Note: the PDK is modified. The flow below ran on IHP SG13G2 with a modified .lib file, in which the cells' delays, pin capacitances and power were randomly rescaled. The results are therefore not those of the original IHP SG13G2. The other PDK files (.lef, .gds, wire RC) are unchanged.

File: config.mk
export PLATFORM = ihp-sg13g2
export DESIGN_NAME = clb_cfg_loader
export DESIGN_NICKNAME = d
export VERILOG_FILES = /design/src/rtl/clb_cfg_loader.sv
export SDC_FILE = /design/constraint.sdc
export NUM_CORES = 1
export LEC_CHECK = 0
export BUFFER_PORTS_ARGS = -buffer_cell sg13g2_buf_2
export CAP_MARGIN = 20
export CORE_MARGIN = 20
export CORE_UTILIZATION = 53
export DETAILED_ROUTE_END_ITERATION = 8
export LIB_FILES = /design/modified/sg13g2_stdcell_typ_1p20V_25C.lib
export PLACE_DENSITY_LB_ADDON = 0.05
export SYNTH_ARGS = -nofsm -noshare
export SYNTH_HDL_FRONTEND = slang
export SYNTH_SLANG_ARGS = --single-unit
File: constraint.sdc
create_clock -name clk -period 0.8 [get_ports clk]
set_clock_uncertainty 0.05 [all_clocks]
set_input_delay 0.12 -clock clk [delete_from_list [all_inputs] [get_ports clk]]
set_output_delay 0.12 -clock clk [all_outputs]
set_load 0.01 [all_outputs]
File: src/rtl/clb_cfg_loader.sv
// ---------------------------------------------------------------------------------------------
// clb_cfg_loader
//
// Serial configuration loader for one CLB tile. Frames arrive on a daisy-chained config chain.
// Each frame has an ID header (MSB first) followed by a payload (bit k -> cfg[k]). A frame whose
// header matches this tile, or the all-ones broadcast ID when enabled, is shifted into a shadow
// register. The shadow register is copied onto the cfg bus in a single cycle, so the CLB never
// sees a half-loaded word. All chain traffic is forwarded, one cycle late, to the next tile.
//
// Ports:
//   clk            global clock
//   rst_n          synchronous reset, active low
//   cfg_in_start   frame start strobe from upstream
//   cfg_bit_in     serial config data from upstream
//   cfg_out_start  cfg_in_start delayed one cycle, to downstream
//   cfg_bit_out    cfg_bit_in delayed one cycle, to downstream
//   cfg            committed configuration word driving the CLB
//   cfg_valid      set once any frame has committed since reset
//   busy           high while a frame is in header, payload or commit
// ---------------------------------------------------------------------------------------------
module clb_cfg_loader #(
  parameter int unsigned ID_WIDTH = 3,
  parameter int unsigned ID       = 0,
  parameter int unsigned CFG_SIZE = 256,
  parameter int unsigned BCAST_EN = 1
) (
  input  logic                clk,
  input  logic                rst_n,
  input  logic                cfg_in_start,
  input  logic                cfg_bit_in,
  output logic                cfg_out_start,
  output logic                cfg_bit_out,
  output logic [CFG_SIZE-1:0] cfg,
  output logic                cfg_valid,
  output logic                busy
);

  localparam int unsigned CntW    = $clog2(CFG_SIZE + 1);
  localparam int unsigned IdxW    = (CFG_SIZE > 1) ? $clog2(CFG_SIZE) : 1;
  localparam int unsigned HdrCntW = $clog2(ID_WIDTH + 1);

  localparam logic [CntW-1:0]     LastBit = CntW'(CFG_SIZE - 1);
  localparam logic [HdrCntW-1:0]  LastHdr = HdrCntW'(ID_WIDTH - 1);
  localparam logic [ID_WIDTH-1:0] TileId  = ID_WIDTH'(ID);
  localparam logic [ID_WIDTH-1:0] BcastId = '1;

  typedef enum logic [1:0] {
    StIdle,
    StHdr,
    StPayload,
    StCommit
  } state_e;

  // A one-bit header is complete on the start cycle itself, so the frame skips straight to payload.
  localparam state_e StFirst = (ID_WIDTH == 1) ? StPayload : StHdr;

  state_e state_q, state_d;

  logic [ID_WIDTH-1:0] hdr_q;
  logic [HdrCntW-1:0]  hdr_cnt_q;
  logic [CntW-1:0]     cnt_q;
  logic                match_q;
  logic [CFG_SIZE-1:0] shadow_q;

  logic [ID_WIDTH-1:0] hdr_first;
  logic [ID_WIDTH-1:0] hdr_shift;

  // Decoded control strobes
  logic frame_start;
  logic hdr_en;
  logic pay_en;
  logic commit;

  function automatic logic is_match(input logic [ID_WIDTH-1:0] h);
    return (h == TileId) || ((BCAST_EN != 0) && (h == BcastId));
  endfunction

  assign hdr_first = ID_WIDTH'(cfg_bit_in);
  // Shift left, new bit enters at LSB; the oldest (MSB) bit ends up on top after ID_WIDTH bits.
  assign hdr_shift = ID_WIDTH'({hdr_q, cfg_bit_in});

  // ------------------------------------------------------------------------------------------
  // State register
  // ------------------------------------------------------------------------------------------
  always_ff @(posedge clk) begin
    if (!rst_n) begin
      state_q <= StIdle;
    end else begin
      state_q <= state_d;
    end
  end

  // ------------------------------------------------------------------------------------------
  // Next-state logic. A start strobe restarts the frame from any state; from COMMIT the commit
  // itself still happens this cycle (see output logic).
  // ------------------------------------------------------------------------------------------
  always_comb begin
    state_d = state_q;
    if (cfg_in_start) begin
      state_d = StFirst;
    end else begin
      unique case (state_q)
        StIdle: begin
          state_d = StIdle;
        end
        StHdr: begin
          if (hdr_cnt_q == LastHdr) begin
            state_d = StPayload;
          end
        end
        StPayload: begin
          // Mismatched frames still run their full length before going idle.
          if (cnt_q == LastBit) begin
            state_d = match_q ? StCommit : StIdle;
          end
        end
        StCommit: begin
          state_d = StIdle;
        end
        default: begin
          state_d = StIdle;
        end
      endcase
    end
  end

  // ------------------------------------------------------------------------------------------
  // Output / control decode
  // ------------------------------------------------------------------------------------------
  always_comb begin
    frame_start = cfg_in_start;
    hdr_en      = (state_q == StHdr) && !cfg_in_start;
    pay_en      = (state_q == StPayload) && !cfg_in_start;
    commit      = (state_q == StCommit);
  end

  // ------------------------------------------------------------------------------------------
  // Datapath
  // ------------------------------------------------------------------------------------------
  always_ff @(posedge clk) begin
    if (!rst_n) begin
      cfg_out_start <= 1'b0;
      cfg_bit_out   <= 1'b0;
      busy          <= 1'b0;
      hdr_q         <= '0;
      hdr_cnt_q     <= '0;
      cnt_q         <= '0;
      match_q       <= 1'b0;
      shadow_q      <= '0;
      cfg           <= '0;
      cfg_valid     <= 1'b0;
    end else begin
      // Chain pass-through is unconditional.
      cfg_out_start <= cfg_in_start;
      cfg_bit_out   <= cfg_bit_in;

      busy <= (state_d != StIdle);

      if (frame_start) begin
        hdr_q     <= hdr_first;
        hdr_cnt_q <= HdrCntW'(1);
        cnt_q     <= '0;
        // Only final for one-bit headers; otherwise overwritten as the header completes.
        match_q   <= is_match(hdr_first);
      end else if (hdr_en) begin
        hdr_q     <= hdr_shift;
        hdr_cnt_q <= hdr_cnt_q + HdrCntW'(1);
        match_q   <= is_match(hdr_shift);
      end else if (pay_en) begin
        if (match_q) begin
          shadow_q[cnt_q[IdxW-1:0]] <= cfg_bit_in;
        end
        cnt_q <= cnt_q + CntW'(1);
      end

      if (commit) begin
        cfg       <= shadow_q;
        cfg_valid <= 1'b1;
      end
    end
  end

endmodule

File: ihp-sg13g2_excerpts/config.mk
# Some lines of ihp-sg13g2/config.mk
# A value set with ?= is a default, which the design's own settings replace.
export DONT_USE_CELLS += \
sg13g2_lgcp_1 \
sg13g2_sighold \
sg13g2_slgcp_1 \
sg13g2_dfrbp_2
export IO_PLACER_V ?= Metal2
export IO_PLACER_H ?= Metal3
export MIN_ROUTING_LAYER    ?= Metal2
export MAX_ROUTING_LAYER    ?= Metal5
File: ihp-sg13g2_excerpts/tech.lef
# Some lines of ihp-sg13g2/lef/sg13g2_tech.lef
LAYER Metal2
  TYPE ROUTING ;
  DIRECTION VERTICAL ;
  PITCH 0.48 ;
  WIDTH 0.20 ;
END Metal2
LAYER Metal3
  TYPE ROUTING ;
  DIRECTION HORIZONTAL ;
  PITCH 0.42 ;
  WIDTH 0.20 ;
END Metal3
LAYER Metal4
  TYPE ROUTING ;
  DIRECTION VERTICAL ;
  PITCH 0.48 ;
  WIDTH 0.20 ;
END Metal4
LAYER Metal5
  TYPE ROUTING ;
  DIRECTION HORIZONTAL ;
  PITCH 0.42 ;
  WIDTH 0.20 ;
END Metal5
# Some lines of ihp-sg13g2/lef/sg13g2_stdcell.lef
SITE CoreSite
  CLASS CORE ;
  SIZE 0.48 BY 3.78 ;
END CoreSite
File: ihp-sg13g2_excerpts/setRC.tcl
# Some lines of ihp-sg13g2/setRC.tcl
# kohm/um and pF/um, for estimates until the routed wires are extracted.
set_layer_rc -layer Metal2 -resistance 2.53519E-03 -capacitance 1.69121E-04
set_layer_rc -layer Metal3 -resistance 1.54329E-03 -capacitance 1.82832E-04
set_layer_rc -layer Metal4 -resistance 6.31424E-04 -capacitance 1.66454E-04
set_layer_rc -layer Metal5 -resistance 6.84051E-04 -capacitance 8.57431E-05
set_wire_rc -signal -resistance 2.07259E-03 -capacitance 1.73072E-04
set_wire_rc -clock -resistance 2.48603E-03 -capacitance 1.44812E-04
File: ihp-sg13g2_excerpts/modified/cells.lib
/* Modified .lib (not the original IHP SG13G2 values) */
/* An excerpt, not the whole library; the values are the modified ones that the flow read. Cells:
   for some kinds of gate, the type with the most total area after synthesis of the first run. Some
   cells of the worst setup path after synthesis of the first run are included. Delay tables are
   given for some arcs of that path, cut to the rows and columns near its slews and loads. Of an
   arc's conditions, only those that set its delay on the path are kept. Further tables are
   examples, with their first few index points only. Other cells, attributes and tables are omitted.
   */
/* /design/modified/sg13g2_stdcell_typ_1p20V_25C.lib (modified) */
library (sg13g2_stdcell_typ_1p20V_25C) {
  delay_model : table_lookup;
  capacitive_load_unit (1,pf);
  leakage_power_unit : "1pW";
  time_unit : "1ns";
  voltage_unit : "1V";
  input_threshold_pct_fall : 50;
  input_threshold_pct_rise : 50;
  nom_voltage : 1.2;
  output_threshold_pct_fall : 50;
  output_threshold_pct_rise : 50;
  slew_lower_threshold_pct_fall : 20;
  slew_lower_threshold_pct_rise : 20;
  slew_upper_threshold_pct_fall : 80;
  slew_upper_threshold_pct_rise : 80;
  power_lut_template (POWER_7x7ds1) {
    variable_1 : input_transition_time;
    variable_2 : total_output_net_capacitance;
  }
  lu_table_template (TIMING_DELAY_7x7ds1) {
    variable_1 : input_net_transition;
    variable_2 : total_output_net_capacitance;
  }
  power_lut_template (passive_POWER_7x1ds1) {
    variable_1 : input_transition_time;
  }
  cell (sg13g2_a21oi_1) {
    area : 9.072;
    cell_leakage_power : 120.201;
    pin (Y) {
      direction : "output";
      function : "!((A1*A2)+B1)";
      max_capacitance : 0.3;
      timing () {
        related_pin : "A1";
        timing_sense : negative_unate;
        timing_type : combinational;
        cell_rise (TIMING_DELAY_7x7ds1) {
          index_1 ("0.0186, 0.0966, 0.174");
          index_2 ("0.001, 0.0234, 0.039");
          values ( \
            "0.0318989, 0.121518, 0.18274", \
            "0.0494005, 0.14359, 0.205101", \
            "0.0589809, 0.162147, 0.224441" \
          );
        }
      }
    }
    pin (A1) {
      direction : "input";
      capacitance : 0.00256183;
    }
    pin (A2) {
      direction : "input";
      capacitance : 0.00259207;
    }
    pin (B1) {
      direction : "input";
      capacitance : 0.00244655;
    }
  }
  cell (sg13g2_and2_1) {
    area : 9.072;
    cell_leakage_power : 96.327;
    pin (X) {
      direction : "output";
      function : "(A*B)";
      max_capacitance : 0.3;
      timing () {
        related_pin : "A";
        timing_sense : positive_unate;
        timing_type : combinational;
        cell_rise (TIMING_DELAY_7x7ds1) {
          index_1 ("0.0186, 0.0966");
          index_2 ("0.001, 0.0234");
          values ( \
            "0.0702754, 0.143187", \
            "0.104396, 0.17834" \
          );
        }
      }
    }
    pin (A) {
      direction : "input";
      capacitance : 0.00246628;
    }
    pin (B) {
      direction : "input";
      capacitance : 0.00246004;
    }
  }
  cell (sg13g2_buf_16) {
    area : 45.36;
    pin (X) {
      direction : "output";
      function : "A";
      max_capacitance : 4.8;
      timing () {
        related_pin : "A";
        timing_sense : positive_unate;
        timing_type : combinational;
        cell_rise (TIMING_DELAY_7x7ds1) {
          index_1 ("0.0186, 0.0966");
          index_2 ("0.001, 0.3744");
          values ( \
            "0.0341415, 0.0792646", \
            "0.0571021, 0.102953" \
          );
        }
      }
    }
    pin (A) {
      direction : "input";
      capacitance : 0.0139809;
    }
  }
  cell (sg13g2_buf_2) {
    area : 9.072;
    cell_leakage_power : 185.176;
    pin (X) {
      direction : "output";
      function : "A";
      max_capacitance : 0.6;
    }
    pin (A) {
      direction : "input";
      capacitance : 0.00214779;
    }
  }
  cell (sg13g2_dfrbpq_1) {
    area : 48.9888;
    cell_leakage_power : 607.514;
    pin (Q) {
      direction : "output";
      function : "IQ";
      max_capacitance : 0.3;
      timing () {
        related_pin : "CLK";
        timing_sense : non_unate;
        timing_type : rising_edge;
        cell_fall (TIMING_DELAY_7x7ds1) {
          index_1 ("0.0186, 0.0966");
          index_2 ("0.001, 0.0234");
          values ( \
            "0.131142, 0.17775", \
            "0.16311, 0.209825" \
          );
        }
      }
    }
    pin (CLK) {
      direction : "input";
      capacitance : 0.00216035;
      internal_power () {
        rise_power (passive_POWER_7x1ds1) {
          index_1 ("0.0186, 0.0966");
          values ( \
            "0.012041, 0.0116199" \
          );
        }
      }
    }
    pin (D) {
      direction : "input";
      capacitance : 0.0011073;
    }
    pin (RESET_B) {
      direction : "input";
      capacitance : 0.00396759;
    }
    ff (IQ,IQN) {
      clear : "RESET_B'";
      clocked_on : "CLK";
      next_state : "D";
    }
  }
  cell (sg13g2_inv_1) {
    area : 5.4432;
    cell_leakage_power : 52.2927;
    pin (Y) {
      direction : "output";
      function : "!(A)";
      max_capacitance : 0.3;
      timing () {
        related_pin : "A";
        timing_sense : negative_unate;
        timing_type : combinational;
        cell_rise (TIMING_DELAY_7x7ds1) {
          index_1 ("0.0186, 0.0966, 0.174");
          index_2 ("0.001, 0.0234");
          values ( \
            "0.0207703, 0.0857459", \
            "0.0402317, 0.128653", \
            "0.0499539, 0.16264" \
          );
        }
      }
    }
    pin (A) {
      direction : "input";
      capacitance : 0.00229396;
    }
  }
  cell (sg13g2_mux2_1) {
    area : 18.144;
    cell_leakage_power : 320.241;
    pin (X) {
      direction : "output";
      function : "(!S*A0)+(S*A1)";
      max_capacitance : 0.3;
      timing () {
        related_pin : "S";
        timing_sense : negative_unate;
        timing_type : combinational;
        when : "(A0 * !A1)";
        cell_rise (TIMING_DELAY_7x7ds1) {
          index_1 ("0.0186, 0.0966, 0.174");
          index_2 ("0.001, 0.0234");
          values ( \
            "0.0739597, 0.118275", \
            "0.0952723, 0.139654", \
            "0.108527, 0.152892" \
          );
        }
      }
      internal_power () {
        related_pin : "S";
        rise_power (POWER_7x7ds1) {
          index_1 ("0.0186, 0.0966");
          index_2 ("0.001, 0.0234");
          values ( \
            "0.0114367, 0.0119163", \
            "0.0113216, 0.0117769" \
          );
        }
      }
    }
    pin (A0) {
      direction : "input";
      capacitance : 0.00241908;
    }
    pin (A1) {
      direction : "input";
      capacitance : 0.00250961;
    }
    pin (S) {
      direction : "input";
      capacitance : 0.00439377;
    }
  }
  cell (sg13g2_nand2_1) {
    area : 7.2576;
    cell_leakage_power : 65.8089;
    pin (Y) {
      direction : "output";
      function : "!(A*B)";
      max_capacitance : 0.3;
      internal_power () {
        related_pin : "B";
        rise_power (POWER_7x7ds1) {
          index_1 ("0.0186, 0.0966");
          index_2 ("0.001, 0.0234");
          values ( \
            "0.00299231, 0.00321864", \
            "0.0027583, 0.00300982" \
          );
        }
      }
    }
    pin (A) {
      direction : "input";
      capacitance : 0.00285707;
    }
    pin (B) {
      direction : "input";
      capacitance : 0.00294834;
    }
  }
  cell (sg13g2_nand2b_2) {
    area : 14.5152;
    pin (Y) {
      direction : "output";
      function : "!(!A_N*B)";
      max_capacitance : 0.6;
      timing () {
        related_pin : "A_N";
        timing_sense : positive_unate;
        timing_type : combinational;
        cell_fall (TIMING_DELAY_7x7ds1) {
          index_1 ("0.0186, 0.0966");
          index_2 ("0.001, 0.0468");
          values ( \
            "0.0513703, 0.114822", \
            "0.0746561, 0.138245" \
          );
        }
      }
    }
    pin (A_N) {
      direction : "input";
      capacitance : 0.00217768;
    }
    pin (B) {
      direction : "input";
      capacitance : 0.0055595;
    }
  }
  cell (sg13g2_nor2_1) {
    area : 7.2576;
    cell_leakage_power : 64.6803;
    pin (Y) {
      direction : "output";
      function : "!(A+B)";
      max_capacitance : 0.3;
    }
    pin (A) {
      direction : "input";
      capacitance : 0.00200685;
    }
    pin (B) {
      direction : "input";
      capacitance : 0.00192658;
    }
  }
  cell (sg13g2_nor4_2) {
    area : 21.7728;
    pin (Y) {
      direction : "output";
      function : "!(A+B+C+D)";
      max_capacitance : 0.6;
      timing () {
        related_pin : "C";
        timing_sense : negative_unate;
        timing_type : combinational;
        cell_rise (TIMING_DELAY_7x7ds1) {
          index_1 ("0.0186, 0.0966");
          index_2 ("0.001, 0.0468");
          values ( \
            "0.0567236, 0.227234", \
            "0.0714023, 0.24343" \
          );
        }
      }
    }
    pin (A) {
      direction : "input";
      capacitance : 0.00380086;
    }
    pin (B) {
      direction : "input";
      capacitance : 0.00377333;
    }
    pin (C) {
      direction : "input";
      capacitance : 0.00374356;
    }
    pin (D) {
      direction : "input";
      capacitance : 0.00365242;
    }
  }
  cell (sg13g2_o21ai_1) {
    area : 9.072;
    cell_leakage_power : 100.046;
    pin (Y) {
      direction : "output";
      function : "!((A1+A2)*B1)";
      max_capacitance : 0.3;
      timing () {
        related_pin : "A1";
        timing_sense : negative_unate;
        timing_type : combinational;
        cell_rise (TIMING_DELAY_7x7ds1) {
          index_1 ("0.0186, 0.0966, 0.174");
          index_2 ("0.001, 0.0234, 0.039");
          values ( \
            "0.0441154, 0.147594, 0.218449", \
            "0.0629299, 0.168981, 0.240024", \
            "0.0751634, 0.187285, 0.258587" \
          );
        }
      }
    }
    pin (A1) {
      direction : "input";
      capacitance : 0.00343898;
    }
    pin (A2) {
      direction : "input";
      capacitance : 0.00340741;
    }
    pin (B1) {
      direction : "input";
      capacitance : 0.00327382;
    }
  }
  cell (sg13g2_or2_1) {
    area : 9.072;
    cell_leakage_power : 99.9586;
    pin (X) {
      direction : "output";
      function : "(A+B)";
      max_capacitance : 0.3;
      timing () {
        related_pin : "A";
        timing_sense : positive_unate;
        timing_type : combinational;
        cell_rise (TIMING_DELAY_7x7ds1) {
          index_1 ("0.0186, 0.0966");
          index_2 ("0.001, 0.0234, 0.039");
          values ( \
            "0.0349474, 0.0758514, 0.10278", \
            "0.0579888, 0.0992174, 0.126179" \
          );
        }
      }
    }
    pin (A) {
      direction : "input";
      capacitance : 0.00172812;
    }
    pin (B) {
      direction : "input";
      capacitance : 0.00160798;
    }
  }
  cell (sg13g2_tiehi) {
    area : 7.2576;
    cell_leakage_power : 63.8727;
    pin (L_HI) {
      direction : "output";
      function : "1";
    }
  }
  cell (sg13g2_xnor2_1) {
    area : 14.5152;
    cell_leakage_power : 237.616;
    pin (Y) {
      direction : "output";
      function : "!(A^B)";
      max_capacitance : 0.3;
      timing () {
        related_pin : "A";
        timing_sense : non_unate;
        timing_type : combinational;
        cell_rise (TIMING_DELAY_7x7ds1) {
          index_1 ("0.0186, 0.0966");
          index_2 ("0.001, 0.0234, 0.039");
          values ( \
            "0.0359014, 0.123034, 0.182389", \
            "0.0540789, 0.144265, 0.20386" \
          );
        }
      }
    }
    pin (A) {
      direction : "input";
      capacitance : 0.00477852;
    }
    pin (B) {
      direction : "input";
      capacitance : 0.00432506;
    }
  }
}
The following results are with the modified .lib, not the original.
* After elaboration in Yosys (flattened, before gate mapping)
Cells that the tools add are included.
Storage, ports and cells: bits in registers 532, latch bits 0, RAM bits 0, bits in read-only memories 0, bits of input ports 4, output and inout bits 260, word-level logic and storage cells 54, memories kept 0
Cells by class: add/subtract/negate cells 2, multipliers 0, div/mod/pow operators 0, order comparisons 2, equal/unequal tests 6, shifts and indexed selects 0, mux-type cells 14, bitwise logic cells 3, reductions and logical operators 14
Operators with widths (count):
- $bwmux 256 | 1
- $add 9x1->9 const B | 1
- $eq 9x8->1 const B | 1
- $lt 8x9->1 const B | 1
- $demux 1 s8 | 1
- $ge 8x1->1 const B | 1
- $mux 2 | 4
- $mux 1 | 7
- $eq 2x2->1 const B | 3
- $logic_not 3->1 | 2
- $pmux 2 s3 | 1
- $reduce_and 4->1 | 1
- $reduce_bool 2->1 | 2
- $reduce_or 2->1 | 2
- $eq 3x3->1 const B | 1
- $logic_and 1x1->1 | 3
- $not 1->1 | 3
- $add 2x1->2 const B | 1
- $eq 2x1->1 const B | 1
- $logic_not 2->1 | 1
- $reduce_and 2->1 | 1
- $logic_not 1->1 | 1
- $logic_or 1x1->1 | 1

* Depth between registers and ports, before layout
Gate-level depths: netlist of the first run.
depth in word-level cells 5, depth in mapped cells 9, depth with buffers taken out 4

* Worst setup path after synthesis of the first run
Ideal clock, no wire load.
path type flip-flop to flip-flop, start reg state_q[0], end reg shadow_q[112], library setup time 0.097 ns, arrival time 0.600 ns, required time 0.653 ns, slack 0.053 ns, cell stages (with the launch flop) 10, path buffers 5, period minus slack after synthesis 0.747 ns, cell sequence dfrbpq_1 -> buf_8 -> nand2b_2 -> buf_8 -> nor4_2 -> buf_2 -> buf_16 -> buf_16 -> nand2_2 -> mux2_1
On the way: cells in the longest elaborated chain, start to end 4, elaborated cells on any way between the ends 6, those cells by class 2 x eq/ne; 1 x bitwise; 3 x reduce/logical
RTL lines:
- start, declared | line 57 | state_e state_q, state_d;
- start signal, assigned | line 87 | state_q <= StIdle;
- start signal, assigned | line 89 | state_q <= state_d;
- $eq 2x1->1 | line 132 | hdr_en = (state_q == StHdr) && !cfg_in_start;
- $logic_and 1x1->1 | line 132
- $not 1->1 (no line)
- $reduce_and 4->1 (no line) (*)
- end signal, assigned by index | line 171 | shadow_q[cnt_q[IdxW-1:0]] <= cfg_bit_in;
- end, declared | line 63 | logic [CFG_SIZE-1:0] shadow_q;
Every way passes the cells marked *; elsewhere a longest branch is shown, timed or not. A chain may end at the register's enable or synchronous reset.

* Worst setup path after layout of the first run
start reg state_q[0], end reg shadow_q[128]
Same word-level chain as after synthesis.

* Use of the excerpt's cells after synthesis of the first run
Cells by type:
- dfrbpq_1 | count 532, total area 26062.0 µm²
- nand2_1 | count 667, total area 4840.8 µm²
- mux2_1 | count 240, total area 4354.6 µm²
- a21oi_1 | count 276, total area 2503.9 µm²
- and2_1 | count 243, total area 2204.5 µm²
- buf_2 | count 89, total area 807.4 µm²
- nor2_1 | count 85, total area 616.9 µm²
- buf_16 | count 6, total area 272.2 µm²
- nor4_2 | count 11, total area 239.5 µm²
- o21ai_1 | count 20, total area 181.4 µm²
- xnor2_1 | count 7, total area 101.6 µm²
- inv_1 | count 7, total area 38.1 µm²
- nand2b_2 | count 1, total area 14.5 µm²
- or2_1 | count 1, total area 9.1 µm²
- tiehi | count 1, total area 7.3 µm²
- types not in the excerpt (15) | count 306, total area 3480.0 µm²
- all cells | count 2492, total area 45733.8 µm²

* Worst setup path after synthesis of the first run, arc by arc
Ideal clock, no wire load.
Launch: path type flip-flop to flip-flop, clock arrival at the launching flip-flop 0.0000 ns
Arc by arc:
- dfrbpq_1 | arc CLK to Q, transitions rise to fall, slew at the input 0.0000 ns, output load 0.0069 pF, arc delay 0.1358 ns, output arrival 0.1358 ns
- buf_8 | arc A to X, transitions fall to fall, slew at the input 0.0267 ns, output load 0.0107 pF, arc delay 0.0429 ns, output arrival 0.1787 ns
- nand2b_2 | arc A_N to Y, transitions fall to fall, slew at the input 0.0122 ns, output load 0.0106 pF, arc delay 0.0628 ns, output arrival 0.2415 ns
- buf_8 | arc A to X, transitions fall to fall, slew at the input 0.0287 ns, output load 0.0265 pF, arc delay 0.0469 ns, output arrival 0.2884 ns
- nor4_2 | arc C to Y, transitions fall to rise, slew at the input 0.0157 ns, output load 0.0022 pF, arc delay 0.0606 ns, output arrival 0.3490 ns
- buf_2 | arc A to X, transitions rise to rise, slew at the input 0.0508 ns, output load 0.0214 pF, arc delay 0.0628 ns, output arrival 0.4118 ns
- buf_16 | arc A to X, transitions rise to rise, slew at the input 0.0338 ns, output load 0.0641 pF, arc delay 0.0463 ns, output arrival 0.4580 ns
- buf_16 | arc A to X, transitions rise to rise, slew at the input 0.0186 ns, output load 0.0589 pF, arc delay 0.0411 ns, output arrival 0.4992 ns
- nand2_2 | arc B to Y, transitions rise to fall, slew at the input 0.0174 ns, output load 0.0044 pF, arc delay 0.0247 ns, output arrival 0.5238 ns
- mux2_1 | arc S to X, transitions fall to rise, slew at the input 0.0260 ns, output load 0.0011 pF, arc delay 0.0762 ns, output arrival 0.6000 ns
End of the path: arrival time 0.6000 ns, required time 0.6528 ns, slack 0.0528 ns

The following results are with the modified .lib, not the original.
==> results of run 1 <==
## worst register-to-register path: stages, from the launching register on
cell,delay (ps)
dfrbpq_2,160
nand2b_2,80
buf_1,50
nor3_2,60
buf_4,70
buf_2,70
nand4_1,90
a21oi_1,60
## per-stage QoR
step | utilization [%] | setup WS, ps | cell area, sq um | hold slack [ps] | TNS (ps)
6_report | 68.01 | 4.998 | 58050 | 62.40 | 0
2_1_floorplan | - | 52.77 | 49590 | 156.5 | 0
5_1_grt | 68.01 | -23.73 | 58050 | 35.80 | -249.1
3_3_place_gp | 62.13 | -23.66 | 53030 | 164.3 | -312.4
3_5_place_dp | 62.13 | -37.25 | 53030 | 163.6 | -1886
4_1_cts | 67.36 | 0.3305 | 57500 | 25.54 | 0
## synth_stat cells (all sizes together)
cell      n
xnor2     7
nor4     14
xor2      4
nand2   701
mux2    240
nand4    20
nor2     87
nor2b    10
dfrbpq  532
a21oi   276
nor3     38
tiehi     1
nand2b   13
or2       1
a221oi    2
inv       7
nand3    20
o21ai    20
and2    243
buf     254
a21o      2
## per-layer routing
| metal | track usage (%) | up-vias | part of all wire, % |
|---|---|---|---|
| Metal2 | 26.18 | 8546 | 54 |
| Metal1 | - | 10250 | - |
| Metal4 | 0.02280 | 2 | 1.6 |
| Metal3 | 17.10 | 274 | 44 |
| Metal5 | 0 | - | 0.0087 |
## area by class of cell
class / instances / area (sq um) / share of cell area [%]
clock buffers: 97 / 4400 / 7.579
multi-input cells: 1698 / 16890 / 29.10
inverters: 7 / 38.10 / 0.06563
clock inverters: 1 / 10.89 / 0.01875
tie cells: 532 / 3861 / 6.651
flip-flops and latches: 532 / 26070 / 44.91
repair buffers: 764 / 6779 / 11.68
## cell families (layout without fill, tap and decap cells)
group / count (synthesis) / count (layout) / synth area share, %
AO/OA/AOI/OAI: 300 / 300 / 5.991
multiplexers: 240 / 240 / 9.522
flip-flops: 532 / 532 / 56.99
AND/OR/NAND/NOR: 1147 / 1147 / 20.88
other: 1 / 532 / 0.01587
buffers and inverters: 261 / 869 / 6.260
XOR/XNOR: 11 / 11 / 0.3491
## worst max-delay path by stage
stage | from | end | cells past startpoint
after floorplan | state_q[0] | shadow_q[112] | 9
after global placement | match_q | shadow_q[43] | 6
after detailed placement | state_q[1] | cfg[120] | 7
after CTS | state_q[1] | cfg[180] | 7
after global routing | state_q[0] | shadow_q[128] | 7
final | state_q[0] | shadow_q[128] | 7
## what timing repair did
| action | in CTS | in global routing |
|---|---|---|
| pin swaps | 3 | 21 |
| gates resized for setup | 15 | 87 |
| setup buffers | 1 | 19 |
| setup endpoints to repair | 88 | 282 |
## registers in the layout, indices dropped and copies added, names as in the netlist
| signal | cells |
|---|---|
| cfg | 256 |
| shadow_q | 256 |
| cnt_q | 9 |
| hdr_cnt_q | 2 |
| hdr_q | 2 |
| state_q | 2 |
| busy | 1 |
| cfg_bit_out | 1 |
| cfg_out_start | 1 |
| cfg_valid | 1 |
| match_q | 1 |
## report_power, final
part	total [mW]	internal (mW)	switching, mW
Clock	24.2	17.1	7.10
Combinational	0.879	0.207	0.671
Sequential	39.5	39.5	0.0115
Total	64.6	56.8	7.78
==> metrics.txt, run 1 <==
outcome=complete, but fails checks; failing checks=fanout limit; crit path buf inv count=3; depth of the worst register-to-register path=7; area of the core=85360 sq um; Slew Viols, Final=0; num tapcells=0; Synth area leader=dfrbpq_1; Max-slew headroom=92.65%; hold crit path type=input pin to flip-flop; mapped cell area=45730 sq um; Fmax=1258 MHz; TritonCTS clock tree=done; Setup violations, final=0; largest net degree at the start of global routing=17; # Max-Cap Violations=0; cell family with most CP delay=simple AND/OR/NAND/NOR gates; Worst R2R End=shadow_q[128]; reg2reg setup slack=5 ps; Initial DRC Count=879; Setup CP Type=flip-flop to flip-flop; worst-path cell chain=nand2b_2 -> buf_1 -> nor3_2 -> buf_4 -> buf_2 -> nand4_1 -> a21oi_1; pwr dens=1112 nW/um^2; Metal2 wire length=49990 um; Synth Warn #=1; most frequent cells in the layout=661 x nand2_1, 532 x tiehi, 526 x dfrbpq_1, 464 x buf_2, 268 x a21oi_1; Max IR drop VDD=66.92 mV; max incr delay on CP=160 ps; Hold Path End=state_q[0]; Avg Cell Area, Syn=18.35 sq um; Post-DP HPWL=73110 um; final cell count without fillers=3631; Period Utilization, post-route=99.38%; WL Metal4=1509 um; die width=333.8 um; clock buffer depth=3; crit path time final=795.0 ps; Antenna Nets Post-Route=0; Crit Path Max Fanout=5; TritonRoute pass-1 iters=7; initial core utilization=53.58%; Residual DRC=0; Clock Tree Root=buf_16; row cnt=77; Vias/cell=5.252; Die Y=333.8 um; initial antenna violation count=0; routability cong.=0.5166; synthesized flop and latch total=532; Nets=3623; placed insts=3514; total gr overflow=0; fillcell total=4139; CTS clock-pin slew for the worst setup and hold paths=10 ps; Power Total=64.56 mW; DIE AREA=111400 sq um; global-route wire length before repair=141100 um; vias in the first global route=20290; Worst setup EP type=flip-flop; # diodes=0; Layout Area Growth over Synthesis=26.94%; largest cells by area after synthesis=dfrbpq_1 57%, nand2_1 11%, mux2_1 9.5%; RSZ-0062 raised after global routing=true; clock sink count=532; # H-tree levels=4; TritonCTS buffer count=84; Hold Crit Start=cfg_in_start; Startpoint Class=flip-flop; top cell type's share of synthesized area=56.99%; Critical Path AT=810 ps; endpoints failing hold=0; Port Buffers=263; commonest non-fill, non-tap cell in the layout=nand2_1; Critical Path RT=820 ps; Via Count=19070; Metal3 Wirelength=40640 um; Boundary Pins=264; Worst R2R Start=state_q[0]; synthesized instance count=2492; slowest cell on the critical path=dfrbpq_2; Clock Latency Late Sink=170 ps; drt total wl=92150 um; max-fanout violation count=1; hold_buf cts=0; synth unique cells=30; Least-Margin Pin Slew=184.3 ps; Pleak=2236 nW; Hold Path Depth=3; Seq/Total Area, Yosys=56.99%; wire per inst=25.38 um; global-route usage over all layers=10.60%; share of layout cells above drive strength 1=19.72%
No activity file was read; power rests on OpenSTA's default activity.
==> run 2: changes to the inputs <==
--- a/config.mk
+++ b/config.mk
@@ -8,7 +8,7 @@
 export BUFFER_PORTS_ARGS = -buffer_cell sg13g2_buf_2
 export CAP_MARGIN = 20
 export CORE_MARGIN = 20
-export CORE_UTILIZATION = 53
+export CORE_UTILIZATION = 49
 export DETAILED_ROUTE_END_ITERATION = 8
 export LIB_FILES = /design/modified/sg13g2_stdcell_typ_1p20V_25C.lib
 export PLACE_DENSITY_LB_ADDON = 0.05
The following results are with the modified .lib, not the original.
==> metrics.txt, run 2 (synthesis results as in run 1) <==
Via Count=18930; vias in the first global route=20160; Setup CP Type=input pin to flip-flop; CP dominant cell by count=buf_2; # diodes=0; area of the multi-input gates=17210 sq um; Residual DRC=0; global-route usage over all layers=9.961%; Boundary Pins=264; Port Buffers=263; Die Y=345.5 um; # Max-Cap Violations=0; Fin Hold WS=65.23 ps; Vias/cell=5.191; max incr delay on CP=240 ps; largest registers=cfg x256, shadow_q x256, cnt_q x9; total gr overflow=0; # H-tree levels=4; Sequential Area=26070 sq um; initial core utilization=49.54%; global-route wire length before repair=139700 um; DIE AREA=119400 sq um; crit path time final=861.2 ps; CTS clock-pin slew for the worst setup and hold paths=10 ps; clock sink count=532; Initial DRC Count=672; die width=345.5 um; clock buffer depth=3; Clock Tree Root=buf_16; Setup violations, final=90; Fmax=1161 MHz; RSZ-0062 raised after global routing=true; depth of the worst register-to-register path=8; fillcell total=4637; Max IR drop VDD=40.89 mV; Nets=3639; initial antenna violation count=0; Finished Cell Area=59480 sq um; pwr dens=1087 nW/um^2; Crit Path Max Fanout=8; drt total wl=92850 um; largest net degree at the start of global routing=17; Antenna Nets Post-Route=0; commonest non-fill, non-tap cell in the layout=nand2_1; cell family with most CP delay=buffers and inverters; Clock Latency Late Sink=180 ps; Period Utilization, post-route=107.6%; area of the core=92320 sq um; Max-slew headroom=93.68%; Critical Path AT=900 ps; Post-DP HPWL=73070 um; routability cong.=0.5012; final cell count without fillers=3647; crit path buf inv count=5; dpl cell area=53000 sq um; endpoints failing hold=0; most frequent cells in the layout=605 x nand2_1, 532 x tiehi, 526 x dfrbpq_1, 460 x buf_2, 257 x a21oi_1; worst-path cell chain=dlygate4sd3_1 -> buf_2 -> nand2b_1 -> nor3_2 -> buf_8 -> buf_4 -> buf_2 -> nand2_1 -> mux2_1; outcome=complete, but fails checks; Levels on crit path=9; slowest cell on the critical path=dlygate4sd3_1; failing checks=fanout limit, setup timing; Critical Path RT=840 ps; hold crit path type=input pin to flip-flop; worst slack at placement=-38.86 ps; Pleak=2645 nW; wire per inst=25.46 um; TritonCTS buffer count=84; Least-Margin Pin Slew=158.4 ps; Worst Slack Setup Final=-61.17 ps; row cnt=80; Slew Viols, Final=0; Hold Path Depth=4; TritonCTS clock tree=done; Layout Area Growth over Synthesis=30.05%; Startpoint Class=input pin; Worst setup EP type=flip-flop; num tapcells=0; share of layout cells above drive strength 1=22.90%; placed insts=3510; max-fanout violation count=1; TritonRoute pass-1 iters=5; Final Util=64.43%
## run 2: cell types whose count changed in the layout (fill, tap and decap cells not counted), moves of 9 or more
| cell | change |
|---|---|
| nor2_1 | -9 |
| buf_1 | -24 |
| nand2_1 | -56 |
| buf_16 | +11 |
| nor2_2 | +9 |
| a21oi_1 | -11 |
| a21oi_2 | +11 |
| nand2_2 | +56 |
| buf_8 | +37 |
## run 2: layer usage
metal	track usage, %	wire length [um]	up-vias
Metal1	-	-	10290
Metal2	24.77	51570	8441
Metal3	15.79	39950	203
Metal4	0.1563	1321	0
Metal5	0	0	-
## run 2: path summary, 6_finish.rpt
| path | startpoint | endpoint | slack (ps) |
|---|---|---|---|
| max | cfg_in_start | shadow_q[223] | -60 |
| min | cfg_bit_in | match_q | 70 |
| max reg2reg | state_q[0] | shadow_q[223] | -10 |
| min reg2reg | cfg[123] | cfg[123] | 170 |
## run 2: layout make-up
cell class                 count  share of cell area (%)
clock buffer                  97                   7.398
clock inverter                 1                 0.01830
inverter                       7                 0.06406
multi-input combinational   1698                   28.94
sequential                   532                   43.84
tie                          532                   6.492
timing repair buffer         780                   13.26
## run 2: through the flow
stage	total power, mW	setup TNS (ps)
floorplan	40.19	0
global placement	40.44	-801.3
detailed placement	40.45	-1532
CTS	64.81	0
global route	65.98	-5022
finish	64.66	-3577
## run 2: timing repair
item | CTS | global route
gates resized for setup | 11 | 288
endpoints found under the setup margin | 34 | 420
setup buffers | 4 | 36
pin swaps | 4 | 34
gates cloned | 0 | 0
hold buffers | 0 | 1
hold endpoints to repair | 0 | 1
## run 2: report_power, final
| part | switching, mW | internal (mW) |
|---|---|---|
| clock network | 7.21 | 17.1 |
| registers | 0.0131 | 39.5 |
| logic | 0.660 | 0.208 |
| total | 7.88 | 56.8 |
## run 2: worst register-to-register path, stage delays in order, from the launching register on
cell and delay (ps):
dfrbpq_2 160, nand2b_2 80, buf_2 60, nor3_2 70, buf_8 60, buf_4 60, buf_2 40, nand2_1 30
mux2_1 90
==> run 3: changes to the inputs <==
--- a/config.mk
+++ b/config.mk
@@ -7,8 +7,10 @@
 export LEC_CHECK = 0
 export BUFFER_PORTS_ARGS = -buffer_cell sg13g2_buf_2
 export CAP_MARGIN = 20
+export CELL_PAD_IN_SITES_DETAIL_PLACEMENT = 1
+export CELL_PAD_IN_SITES_GLOBAL_PLACEMENT = 1
 export CORE_MARGIN = 20
-export CORE_UTILIZATION = 49
+export CORE_UTILIZATION = 44
 export DETAILED_ROUTE_END_ITERATION = 8
 export LIB_FILES = /design/modified/sg13g2_stdcell_typ_1p20V_25C.lib
 export PLACE_DENSITY_LB_ADDON = 0.05
The following results are with the modified .lib, not the original.
==> metrics.txt, run 3 (synthesis results as in run 1) <==
hold crit path type=input pin to flip-flop; Seq pwr share=60.9%; num tapcells=0; commonest non-fill, non-tap cell in the layout=nand2_1; Critical Path AT=860 ps; Internal=56.79 mW; Initial DRC Count=677; clock sink count=532; area of the multi-input gates=17030 sq um; Vias/cell=5.219; Crit Path Max Fanout=6; Finished Cell Area=59440 sq um; global-route wire length before repair=156700 um; Clock Tree Root=buf_16; area of the core=102300 sq um; switching power total=8.056 mW; global-route usage over all layers=10.13%; TritonCTS buffer count=84; initial antenna violation count=0; drt total wl=103900 um; TritonRoute pass-1 iters=4; Die Y=362.4 um; Sequential Area=26080 sq um; crit path buf inv count=3; hold_buf cts=0; slowest cell on the critical path=dfrbpq_2; Worst setup EP type=flip-flop; Least-Margin Pin Slew=176.5 ps; routability cong.=0.5352; RSZ-0062 raised after global routing=true; Residual DRC=0; worst slack at placement=-90.57 ps; Critical Path RT=840 ps; max-fanout violation count=1; Nets=3683; Worst R2R Start=state_q[0]; pwr dens=1091 nW/um^2; Max IR drop VDD=24.85 mV; TritonCTS clock tree=done; endpoints failing hold=0; Worst R2R End=shadow_q[117]; # Max-Cap Violations=0; Post-DP HPWL=81800 um; share of power burned in the clock network=37.7%; crit path time final=817.4 ps; initial core utilization=44.72%; max incr delay on CP=150 ps; Setup CP Type=flip-flop to flip-flop; Hold Crit Start=cfg_bit_in; largest net degree at the start of global routing=17; Fmax=1223 MHz; Pleak=2951 nW; # H-tree levels=4; wire per inst=28.16 um; Setup violations, final=5; share of layout cells above drive strength 1=21.48%; Startpoint Class=flip-flop; Max-slew headroom=92.96%; # diodes=0; Via Count=19260; depth of the worst register-to-register path=7; die width=362.4 um; worst-path cell chain=nand2b_2 -> nor4_2 -> buf_8 -> buf_2 -> buf_1 -> nand2_2 -> mux2_1; most frequent cells in the layout=647 x nand2_1, 532 x tiehi, 524 x dfrbpq_1, 461 x buf_2, 278 x buf_1; CTS clock-pin slew for the worst setup and hold paths=10 ps; Hold Path End=match_q; Antenna Nets Post-Route=0; Logic pwr share=1.4%; vias in the first global route=21430; failing checks=fanout limit, setup timing; Layout Area Growth over Synthesis=29.96%; largest registers=cfg x256, shadow_q x256, cnt_q x9; reg2reg setup slack=-20 ps; fillcell total=6577; row cnt=84; DIE AREA=131300 sq um; Hold Path Depth=4; total gr overflow=0; Period Utilization, post-route=102.2%; clock buffer depth=3; Worst Slack Setup Final=-17.42 ps; Slew Viols, Final=0; cell family with most CP delay=simple AND/OR/NAND/NOR gates; sw frac=12.42%; Boundary Pins=264; Final Util=58.12%; Clock Latency Late Sink=190 ps; dpl cell area=53150 sq um; outcome=complete, but fails checks; Port Buffers=263; post-route setup TNS=-50.02 ps
run 3: changes by cell type in the layout (fill, tap and decap cells not counted), moves of 2 or more:
cell	before	now
buf_1	232	278
nand2_1	605	647
nand2_2	96	54
a21oi_1	257	270
a21oi_2	19	6
buf_4	31	42
buf_8	45	34
nor2_1	74	66
nor2_2	13	21
nand2b_1	11	6
nand2b_2	2	7
buf_16	108	106
dfrbpq_1	526	524
dfrbpq_2	6	8
run 3: how the worst max path moves through the flow:
| stage | startpoint | to | slack (ps) | cells after the start |
|---|---|---|---|---|
| floorplan | state_q[0] | shadow_q[112] | 50 | 9 |
| global placement | cfg_in_start | shadow_q[166] | -90 | 7 |
| detailed placement | cfg_in_start | shadow_q[166] | -90 | 7 |
| CTS | state_q[0] | shadow_q[166] | -2 | 6 |
| global route | state_q[0] | shadow_q[92] | -40 | 7 |
| finish | state_q[0] | shadow_q[117] | -20 | 7 |
run 3: worst min-delay path, delay by kind of cell:
family,cells,cell delay [ps]
buffers and inverters,2,90
AOI/OAI and AO/OA,2,70
run 3: timing repair:
action                                  in CTS  in global routing
endpoints found under the setup margin     219                334
setup buffers                                8                 57
pin swaps                                    9                 48
resized for setup                           22                229
run 3: area by class of cell:
class	instances	share of cell area (%)
clock buffer	97	7.403
clock inverter	1	0.01832
inverter	7	0.06411
multi-input combinational	1698	28.65
sequential	532	43.87
tie	532	6.496
timing repair buffer	824	13.49
run 3: per-stage QoR:
step           hold slack (ps)  instances  power (mW)
4_1_cts                  52.09       3637       64.99
5_1_grt                  40.51       3691       66.21
3_5_place_dp             166.7       3531       40.48
2_1_floorplan            156.5       3023       40.19
3_3_place_gp             165.0       3531       40.46
6_report                 93.83       3691       64.85
run 3: power by group through the flow:
stage	clock [mW]	sequential, mW	combinational (mW)
final	24.5	39.5	0.918
after global routing	25.7	39.5	1.06
after CTS	24.7	39.5	0.846
after detailed placement	0	39.6	0.840
after global placement	0	39.6	0.820
after floorplan	0	39.6	0.551
run 3: routing by layer:
| layer | wire length, um | share of wire [%] | GRT usage [%] | up-vias |
|---|---|---|---|---|
| Metal5 | 0 | 0 | 0 | - |
| Metal1 | - | - | - | 10390 |
| Metal3 | 47700 | 46 | 16.99 | 157 |
| Metal2 | 55380 | 53 | 24.20 | 8722 |
| Metal4 | 869 | 0.84 | 0.02566 | 0 |
